File: config.mk
export PLATFORM = ihp-sg13g2
export DESIGN_NAME = pipeline_ifq
export DESIGN_NICKNAME = d
export VERILOG_FILES = /design/src/rtl/pipeline_ifq.sv
export SDC_FILE = /design/constraint.sdc
export NUM_CORES = 1
export LEC_CHECK = 0
export ABC_AREA = 1
export BUFFER_PORTS_ARGS = -buffer_cell sg13g2_buf_4
export CORE_MARGIN = 20
export CORE_UTILIZATION = 40
export DETAILED_ROUTE_END_ITERATION = 16
export PLACE_DENSITY_LB_ADDON = 0.3
export RECOVER_POWER = 100
export SETUP_SLACK_MARGIN = 0.02
export SLEW_MARGIN = 30
export SYNTH_ARGS = -nofsm -noshare
export SYNTH_HDL_FRONTEND = slang
export SYNTH_SLANG_ARGS = --single-unit
File: constraint.sdc
create_clock -name clk_i -period 7.1 [get_ports clk_i]
set_input_delay 1.065 -clock clk_i [delete_from_list [all_inputs] [get_ports clk_i]]
set_output_delay 1.065 -clock clk_i [all_outputs]
set_load 0.03 [all_outputs]
File: src/rtl/pipeline_ifq.sv
// Instruction fetch queue between fetch and decode: DEPTH-entry {pc, instr} ring
// with flush-to-empty on taken branches and a sticky overflow flag.
module pipeline_ifq #(
    parameter int DEPTH = 4,
    parameter int WIDTH = 32
) (
    input  logic                     clk_i,
    input  logic                     reset_i,
    input  logic                     push_i,
    input  logic [WIDTH-1:0]         push_pc_i,
    input  logic [WIDTH-1:0]         push_instr_i,
    input  logic                     pop_i,
    input  logic                     flush_i,
    output logic                     valid_o,
    output logic [WIDTH-1:0]         pc_o,
    output logic [WIDTH-1:0]         pcplus4_o,
    output logic [WIDTH-1:0]         instr_o,
    output logic                     full_o,
    output logic [$clog2(DEPTH):0]   count_o,
    output logic                     ovf_o
);
    localparam int AW = $clog2(DEPTH);
    localparam int CW = AW + 1;

    typedef struct packed {
        logic [WIDTH-1:0] pc;
        logic [WIDTH-1:0] instr;
    } entry_t;

    entry_t [DEPTH-1:0] mem_q;
    logic   [AW-1:0]    rp_q, rp_d, wp_q, wp_d;
    logic   [CW-1:0]    count_q, count_d;
    logic               ovf_q, ovf_d;
    logic               acc_push, acc_pop;
    entry_t             head;

    always_comb begin
        valid_o  = (count_q != '0);
        full_o   = (count_q == CW'(DEPTH));
        acc_push = push_i && !full_o && !flush_i;
        acc_pop  = pop_i && valid_o && !flush_i;

        rp_d    = rp_q;
        wp_d    = wp_q;
        count_d = count_q;
        ovf_d   = ovf_q | (push_i && full_o && !flush_i);

        if (flush_i) begin
            rp_d    = '0;
            wp_d    = '0;
            count_d = '0;
        end else begin
            if (acc_push) wp_d = wp_q + AW'(1);
            if (acc_pop)  rp_d = rp_q + AW'(1);
            count_d = count_q + CW'(acc_push) - CW'(acc_pop);
        end
    end

    always_ff @(posedge clk_i) begin
        if (reset_i) begin
            rp_q    <= '0;
            wp_q    <= '0;
            count_q <= '0;
            ovf_q   <= 1'b0;
        end else begin
            rp_q    <= rp_d;
            wp_q    <= wp_d;
            count_q <= count_d;
            ovf_q   <= ovf_d;
        end
    end

    // Storage needs no reset; an empty queue masks the head to zero.
    always_ff @(posedge clk_i) begin
        if (acc_push) mem_q[wp_q] <= '{pc: push_pc_i, instr: push_instr_i};
    end

    always_comb begin
        head      = mem_q[rp_q];
        pc_o      = valid_o ? head.pc    : '0;
        instr_o   = valid_o ? head.instr : '0;
        pcplus4_o = pc_o + WIDTH'(4);
        count_o   = count_q;
        ovf_o     = ovf_q;
    end
endmodule

==> results of run 1 <==
## Yosys cell counts (2+ instances only)
| master | instances |
|---|---|
| a21oi_1 | 121 |
| a21oi_2 | 2 |
| a221oi_1 | 2 |
| a22oi_1 | 2 |
| and2_1 | 4 |
| buf_1 | 102 |
| buf_16 | 4 |
| buf_2 | 3 |
| buf_4 | 3 |
| dfrbpq_1 | 264 |
| inv_1 | 163 |
| inv_2 | 3 |
| inv_4 | 2 |
| nand2_1 | 312 |
| nand2b_1 | 81 |
| nand3_1 | 54 |
| nand4_1 | 5 |
| nor2_1 | 51 |
| nor2_2 | 3 |
| nor2b_1 | 3 |
| nor3_1 | 11 |
| nor3_2 | 7 |
| o21ai_1 | 332 |
| xnor2_1 | 17 |
| xor2_1 | 6 |
## cells by family after synthesis
| kind of cell | count (synthesis) | synth area share [%] |
|---|---|---|
| flip-flops | 264 | 54.6 |
| buffers and inverters | 282 | 8.29 |
| AO/OA/AOI/OAI | 459 | 17.7 |
| XOR/XNOR | 23 | 1.41 |
| multiplexers | 1 | 0.0766 |
| AND/OR/NAND/NOR | 533 | 17.9 |
| other | 1 | 0.0306 |
## layout make-up
cell class	instances	area (um2)
Timing Repair Buffer	319	2870
Tie cell	264	1920
Clock buffer	49	2030
Sequential cell	264	12900
Fill cell	3376	28400
Multi-Input combinational cell	1016	8740
Inverter	169	947
## per-layer routing
layer / GRT usage, % / up-vias / wire length [um]
Metal5: 0 / - / 0
Metal4: 0.0374 / 0 / 653
Metal3: 12.5 / 113 / 21100
Metal2: 19.0 / 5046 / 26000
Metal1: - / 6019 / -
## flip-flops by register name (all words and copies together), names as in the netlist
register,flops
ovf_o,1
wp_q,2
rp_q,2
mem_q,256
count_o,3
## worst max-delay path: stages (launching register included)
cell	delay, ns
dfrbpq_1	0.23
inv_8	0.05
buf_1	0.15
buf_1	0.17
buf_1	0.17
a21oi_1	0.11
o21ai_1	0.06
a21oi_1	0.18
nand4_1	0.28
nor3_1	0.30
nand4_1	0.34
inv_1	0.16
nand3_1	0.18
nor3_1	0.32
nand4_1	0.40
nor2b_2	0.11
xor2_1	0.12
buf_1	0.17
## metrics by stage
step                      setup slack, ns  utilization [%]
final                                2.24             50.9
after global placement               3.07             48.6
after floorplan                      3.78                -
after detailed placement             2.93             48.6
after CTS                            2.59             52.1
after global routing                 1.69             50.9
## how the worst max path moves through the flow
| stage | startpoint | cells after the start | slack [ns] | to |
|---|---|---|---|---|
| final | rp_q[0]$_SDFFE_PP0P_ | 17 | 2.24 | pcplus4_o[30] |
| after detailed placement | rp_q[0]$_SDFFE_PP0P_ | 17 | 2.93 | pcplus4_o[30] |
| after floorplan | count_o[1]$_SDFF_PP0_ | 15 | 3.78 | pcplus4_o[30] |
| after global routing | count_o[1]$_SDFF_PP0_ | 14 | 1.69 | pcplus4_o[29] |
| after global placement | rp_q[0]$_SDFFE_PP0P_ | 17 | 3.07 | pcplus4_o[30] |
| after CTS | count_o[1]$_SDFF_PP0_ | 16 | 2.59 | pcplus4_o[30] |
## power by group
group	switching (mW)	internal (mW)
logic	0.166	0.117
registers	0.0478	2.21
clock network	0.453	0.908
==> reports/qor.yml, run 1 <==
outcome:
  status: "complete, no violations"
global_routing:
  antenna_found_initial: 0
  grt_usage_pct: 7.71
  grt_pass1_wl_um: 74900
  grt-ovfl-total: 0
  grt_max_degree: 9
  grt_pass1_vias: 11500
drt:
  drt-pass1-iter-count: 4
  wl_per_cell_um: 23.0
  drc: 0
  wl_um: 47800
  drt_iter0_drc: 523
  ant_nets: 0
  vias: 11200
  vias_per_cell: 5.37
floorplan:
  rows: 63
  num_tap_cells: 0
  die_h_um: 283
  core_region_area_um2: 57800
  dieArea_um2: 80300
  ios: 171
  floorplan.initialDensity_pct: 41.0
  die_w_um: 283
synth:
  yosysWarningCount: 1
  ys.flop_type: "dfrbpq_1"
  netlist_instances: 1563
  synth_area_leaders: "dfrbpq_1 (55%), o21ai_1 (13%), nand2_1 (9.6%), a21oi_1 (4.6%), inv_1 (3.7%)"
  ys_seq_area_share_pct: 54.6
  avgSynthCellArea_um2: 15.2
  yosysTopAreaCell: "dfrbpq_1"
  netlist_area_um2: 23700
  ys_ff_latch: 264
  netlist.area_leader.share_pct: 54.6
  synth_cell_types: 31
worst_setup_path:
  rr_worst_depth: 12
  reg2reg_setup_slack_ns: 4.82
  critPathMaxFanout: 8
  timing.rr.start: "count_o[1]$_SDFF_PP0_"
  r2r_end: "mem_q[145]$_DFFE_PP_"
  cp-end-kind: "output port"
  arrival_ns: 3.79
  worstPathRequired_ns: 6.03
  startpoint_type: "flop"
  path_class: "reg -> out"
power:
  vdd_drop_max_v: 0.00587
  p_per_area_nw_per_um2: 133
  leakagePower_nw: 1930
  p_total_mw: 3.90
place:
  dp.cells: 2032
  dpl_cell_area_um2: 28100
  portBuffers: 170
  gp_congestion: 0.524
  dp_hpwl_um: 37800
final_layout:
  syn_to_final_growth_pct: 24.2
  diodes: 0
  drive_gt1_share_pct: 6.49
  final_nets: 2145
  final_area_um2: 29400
  final_common_cell: "o21ai_1"
  final_cell_mix: "o21ai_1 (332), nand2_1 (312), dfrbpq_1 (264), tiehi (264), buf_1 (243)"
  instances_no_fill: 2081
clock_network:
  cts.sinks: 264
  cts_resized: 0
  cts_tree: "done"
  cts_buffers: 42
  clockBufferDepth: 3
  cts_setup_buffers: 0
  ctsRootBufferMaster: "buf_8"
  cts-hold-fix-buffers: 0
  clk_transition_reported_paths_ns: 0.03
  h-tree-depth: 3
  clk_latency_ns: 0.30
sta:
  finClkSkew_ns: 0.00651
  rsz0062_at_grt: "false"
  final.setup.tns_ns: 0
  finalCritPeriodShare_pct: 68.4
  finalHoldViolations: 0
  max_freq_mhz: 206
  worst_pin_slew_ns: 0.438
  min_period_ns: 4.86
  drv_slew: 0
  max_slew_margin_pct: 82.5
  hold_ws_ns: 0.283
  setup_viol: 0
  drv_fanout: 0
flow_run:
  cap_violations: 0
hold_path:
  hold_depth: 2
  hold_path_class: "reg -> reg"
  whs_endpoint: "mem_q[11]$_DFFE_PP_"
  hold_start: "mem_q[11]$_DFFE_PP_"
Power figures use the tool's default switching activity.
==> inputs of run 2 (changes only) <==
Clock period 7.1 ns to 5 ns, I/O delays scaled along.
==> run 2 against run 1 <==
Utilization up 0.085 points. Hold slack about the same. Die area unchanged. Sequential power up 42%. Count of clock-buffer cells in the layout unchanged. Final cell count up 0.14%. Clock power up 42%. Wire length down 1.1%. Sequential cell count unchanged. Global-route usage down 0.069 points. Critical path type unchanged. Combinational power up 42%. Non-clock buffer count up 3.
==> reports/qor.yml, run 2 (synthesized netlist as in run 1, its figures left out) <==
sta:
  finalHoldViolations: 0
  finalCritPeriodShare_pct: 90.6
  max_slew_margin_pct: 83.8
  max_freq_mhz: 221
  rsz0062_at_grt: "false"
  drv_slew: 0
  setup_viol: 0
  worst_pin_slew_ns: 0.405
  finClkSkew_ns: 0.00618
  drv_fanout: 0
  min_period_ns: 4.53
  final.setup.tns_ns: 0
power:
  p_total_mw: 5.54
  p_per_area_nw_per_um2: 188
  vdd_drop_max_v: 0.00631
  leakagePower_nw: 1920
worst_setup_path:
  startpoint_type: "flop"
  critPathMaxFanout: 8
  worstPathRequired_ns: 4.25
  timing.rr.start: "count_o[1]$_SDFF_PP0_"
  r2r_end: "mem_q[100]$_DFFE_PP_"
  arrival_ns: 3.78
  path_class: "reg -> out"
  cp-end-kind: "output port"
  rr_worst_depth: 13
  reg2reg_setup_slack_ns: 2.78
final_layout:
  largest_reg_flops: 256
  diodes: 0
  syn_to_final_growth_pct: 24.4
  largest_register: "mem_q"
  final_cell_mix: "o21ai_1 (332), nand2_1 (313), dfrbpq_1 (264), tiehi (264), buf_1 (246)"
  final_area_um2: 29500
  final_nets: 2148
  final_common_cell: "o21ai_1"
  drive_gt1_share_pct: 6.72
global_routing:
  grt_pass1_vias: 11500
  grt_max_degree: 9
  antenna_found_initial: 0
  grt_usage_pct: 7.64
  grt_pass1_wl_um: 74200
  grt-ovfl-total: 0
hold_path:
  hold_path_class: "reg -> reg"
  hold_depth: 2
  hold_start: "mem_q[66]$_DFFE_PP_"
  whs_endpoint: "mem_q[66]$_DFFE_PP_"
clock_network:
  cts-hold-fix-buffers: 0
  ctsRootBufferMaster: "buf_8"
  cts_resized: 0
  cts_setup_buffers: 0
  h-tree-depth: 3
  clk_transition_reported_paths_ns: 0.02
  cts_buffers: 42
  clk_latency_ns: 0.30
  clockBufferDepth: 3
  cts.sinks: 264
  cts_tree: "done"
floorplan:
  core_region_area_um2: 57800
  rows: 63
  floorplan.initialDensity_pct: 41.0
  num_tap_cells: 0
  die_w_um: 283
  dieArea_um2: 80300
  die_h_um: 283
  ios: 171
drt:
  ant_nets: 0
  wl_metal3_um: 21300
  wl_metal4_um: 564
  drc: 0
  drt-pass1-iter-count: 4
  wl_per_cell_um: 22.7
  vias_per_cell: 5.35
  wl_um: 47300
  wl_metal2_um: 25400
  vias: 11200
  drt_iter0_drc: 463
place:
  dp_hpwl_um: 37700
  dpl_cell_area_um2: 28200
  gp_congestion: 0.520
  portBuffers: 170
flow_run:
  cap_violations: 0
outcome:
  status: "complete, no violations"
-- run 2: cell type report --
type	count	area (um2)
Tie cell	264	1920
Clock buffer	49	2030
Inverter	169	949
Sequential cell	264	12900
Multi-Input combinational cell	1016	8770
Fill cell	3383	28400
Timing Repair Buffer	322	2890
-- run 2: where the power goes --
group	switching [mW]	internal (mW)	total (mW)
Clock	0.640	1.29	1.93
Combinational	0.235	0.166	0.401
Sequential	0.0688	3.14	3.21
Total	0.944	4.59	5.54
-- run 2: metrics by stage --
step	utilization (%)	worst slack, ns	instances	hold WS, ns
final	51.0	0.471	2084	0.283
after global routing	51.0	0.113	2084	0.297
after CTS	52.2	0.591	2084	0.287
after detailed placement	48.7	0.940	2035	0.279
after global placement	48.7	1.06	2035	0.275
after floorplan	-	1.99	1826	0.266
-- run 2: how the worst max path moves through the flow --
stage	depth (start not counted)	to	slack, ns	from
after global routing	16	pcplus4_o[31]	0.11	rp_q[0]$_SDFFE_PP0P_
after detailed placement	17	pcplus4_o[30]	0.94	rp_q[0]$_SDFFE_PP0P_
after floorplan	15	pcplus4_o[30]	1.99	count_o[1]$_SDFF_PP0_
after global placement	17	pcplus4_o[30]	1.06	rp_q[0]$_SDFFE_PP0P_
after CTS	17	pcplus4_o[30]	0.59	rp_q[0]$_SDFFE_PP0P_
final	16	pcplus4_o[29]	0.47	rp_q[0]$_SDFFE_PP0P_
-- run 2: critical path, cell delays in order (launching register included) --
cell and delay (ns):
dfrbpq_1 0.24, buf_1 0.18, buf_1 0.20, buf_1 0.19, a21oi_1 0.10, o21ai_1 0.05
nand2_1 0.12, nor3_2 0.17, nand4_1 0.31, nor3_2 0.21, nand4_1 0.36, nor3_1 0.33
nand4_1 0.34, nor3_2 0.30, nand2_1 0.11, xnor2_1 0.09, buf_1 0.17
-- run 2: layer usage --
| metal | vias up | global-route usage [%] | share of wire [%] |
|---|---|---|---|
| Metal5 | - | 0 | 0 |
| Metal4 | 0 | 0.0214 | 1.2 |
| Metal3 | 106 | 12.6 | 45 |
| Metal2 | 5020 | 18.5 | 54 |
| Metal1 | 6025 | - | - |
==> inputs of run 3 (changes only) <==
Settings changed: RECOVER_POWER 100 to unset.
==> run 3 against run 2 <==
Sequential cell count did not move. Sequential power barely moved. Sequential share of layout area shrank 1.0 points. Setup slack better by 0.12 ns. Non-clock buffer count unchanged. Cell area rose by 2.4%. First-iteration DRC count decreased by 12%. Total power rose by 0.41%. Register-to-register slack worse by 0.02 ns. Critical path depth grew 1. Global-route usage unchanged. Largest power group unchanged. Highest routed layer is now Metal5.
==> reports/qor.yml, run 3 (synthesized netlist as in run 1, its figures left out) <==
outcome:
  status: "complete, no violations"
final_layout:
  drive_gt1_share_pct: 11.5
  regArea_um2: 12900
  syn_to_final_growth_pct: 27.4
  final_cell_mix: "o21ai_1 (332), nand2_1 (312), dfrbpq_1 (264), tiehi (264), buf_4 (170)"
  final_util_pct: 52.2
  final_nets: 2148
  fill_cells: 3312
  final_area_um2: 30200
  largest_register: "mem_q"
  instances_no_fill: 2084
  final_common_cell: "o21ai_1"
  multiInputGateArea_um2: 8790
  diodes: 0
  largest_reg_flops: 256
power:
  power.share.clock_pct: 34.7
  p_sw_share_pct: 17.0
  vdd_drop_max_v: 0.00631
  p_int_mw: 4.61
  leakagePower_nw: 1900
  combPwrFrac_pct: 7.6
  p_total_mw: 5.56
  p_sw_mw: 0.947
  seq_power_share_pct: 57.7
  p_per_area_nw_per_um2: 184
worst_setup_path:
  worstPathRequired_ns: 4.25
  slowest_stage: "nand4_1"
  path_cells: "buf_1 -> buf_1 -> buf_1 -> a21oi_1 -> o21ai_1 -> nand2_2 -> nor3_2 -> nand4_1 -> nor3_2 -> nand4_1 -> inv_2 -> nand3_1 -> nor3_2 -> nand4_1 -> nor2b_2 -> xor2_1 -> buf_4"
  r2r_end: "mem_q[100]$_DFFE_PP_"
  reg2reg_setup_slack_ns: 2.76
  cp-end-kind: "output port"
  path_class: "reg -> out"
  rr_worst_depth: 13
  timing.rr.start: "count_o[1]$_SDFF_PP0_"
  startpoint_type: "flop"
  worst_path_largest_cell_delay_ns: 0.39
  critPathMaxFanout: 8
  arrival_ns: 3.65
clock_network:
  clockBufferDepth: 3
  ctsRootBufferMaster: "buf_8"
  clk_transition_reported_paths_ns: 0.02
  h-tree-depth: 3
  cts_setup_buffers: 0
  cts_resized: 0
  cts_buffers: 42
  cts_tree: "done"
  cts.sinks: 264
  cts-hold-fix-buffers: 0
  clk_latency_ns: 0.30
global_routing:
  grt_pass1_vias: 11500
  grt_max_degree: 9
  antenna_found_initial: 0
  grt_usage_pct: 7.64
  grt-ovfl-total: 0
  grt_pass1_wl_um: 74200
sta:
  worst_pin_slew_ns: 0.394
  drv_fanout: 0
  finalCritPeriodShare_pct: 88.1
  final.setup.tns_ns: 0
  max_slew_margin_pct: 84.3
  setup_viol: 0
  rsz0062_at_grt: "false"
  hold_ws_ns: 0.286
  setup_slack_ns: 0.595
  finClkSkew_ns: 0.00621
  drv_slew: 0
  min_period_ns: 4.40
  max_freq_mhz: 227
  finalHoldViolations: 0
drt:
  vias_per_cell: 5.32
  drt_iter0_drc: 406
  drc: 0
  drt-pass1-iter-count: 4
  ant_nets: 0
  wl_per_cell_um: 22.7
  vias: 11100
  wl_um: 47200
floorplan:
  floorplan.initialDensity_pct: 41.0
  die_w_um: 283
  dieArea_um2: 80300
  die_h_um: 283
  ios: 171
  core_region_area_um2: 57800
  num_tap_cells: 0
  rows: 63
place:
  dpl_cell_area_um2: 28200
  portBuffers: 170
  gp_congestion: 0.520
  dp.cells: 2035
  dp_hpwl_um: 37700
  dp_slack_ns: 0.940
flow_run:
  cap_violations: 0
hold_path:
  hold_path_class: "reg -> reg"
  hold_start: "mem_q[128]$_DFFE_PP_"
  hold_depth: 2
  whs_endpoint: "mem_q[128]$_DFFE_PP_"
-- run 3: worst max path at each step --
stage,end,start
after detailed placement,pcplus4_o[30],rp_q[0]$_SDFFE_PP0P_
final,pcplus4_o[30],rp_q[0]$_SDFFE_PP0P_
after global placement,pcplus4_o[30],rp_q[0]$_SDFFE_PP0P_
after global routing,pcplus4_o[30],rp_q[0]$_SDFFE_PP0P_
after floorplan,pcplus4_o[30],count_o[1]$_SDFF_PP0_
after CTS,pcplus4_o[30],rp_q[0]$_SDFFE_PP0P_
-- run 3: power by group through the flow --
stage	logic, mW	registers (mW)	clock network [mW]
6_report	0.424	3.21	1.93
5_1_grt	0.477	3.22	2.02
4_1_cts	0.425	3.21	1.95
3_5_place_dp	0.421	3.23	0
3_3_place_gp	0.413	3.23	0
2_1_floorplan	0.287	3.21	0
-- run 3: worst max-delay path, delay by kind of cell (launching register included) --
kind	cells	cell delay, ns
flip-flops	1	0.24
AND/OR/NAND/NOR	9	2.01
XOR/XNOR	1	0.13
AO/OA/AOI/OAI	2	0.16
buffers and inverters	5	0.83
-- run 3: per-layer routing --
metal | track usage [%] | up-vias | wire, um | part of all wire (%)
Metal5 | 0 | - | 12 | 0.025
Metal4 | 0.0214 | 2 | 742 | 1.6
Metal3 | 12.6 | 95 | 21200 | 45
Metal2 | 18.5 | 4976 | 25300 | 54
Metal1 | - | 6024 | - | -
-- run 3: final cells by class --
cell class | count | share of cell area, %
Clock buffer | 49 | 6.71
Inverter | 169 | 3.14
Multi-Input combinational cell | 1016 | 29.1
Sequential cell | 264 | 42.8
Tie cell | 264 | 6.35
Timing Repair Buffer | 322 | 11.8
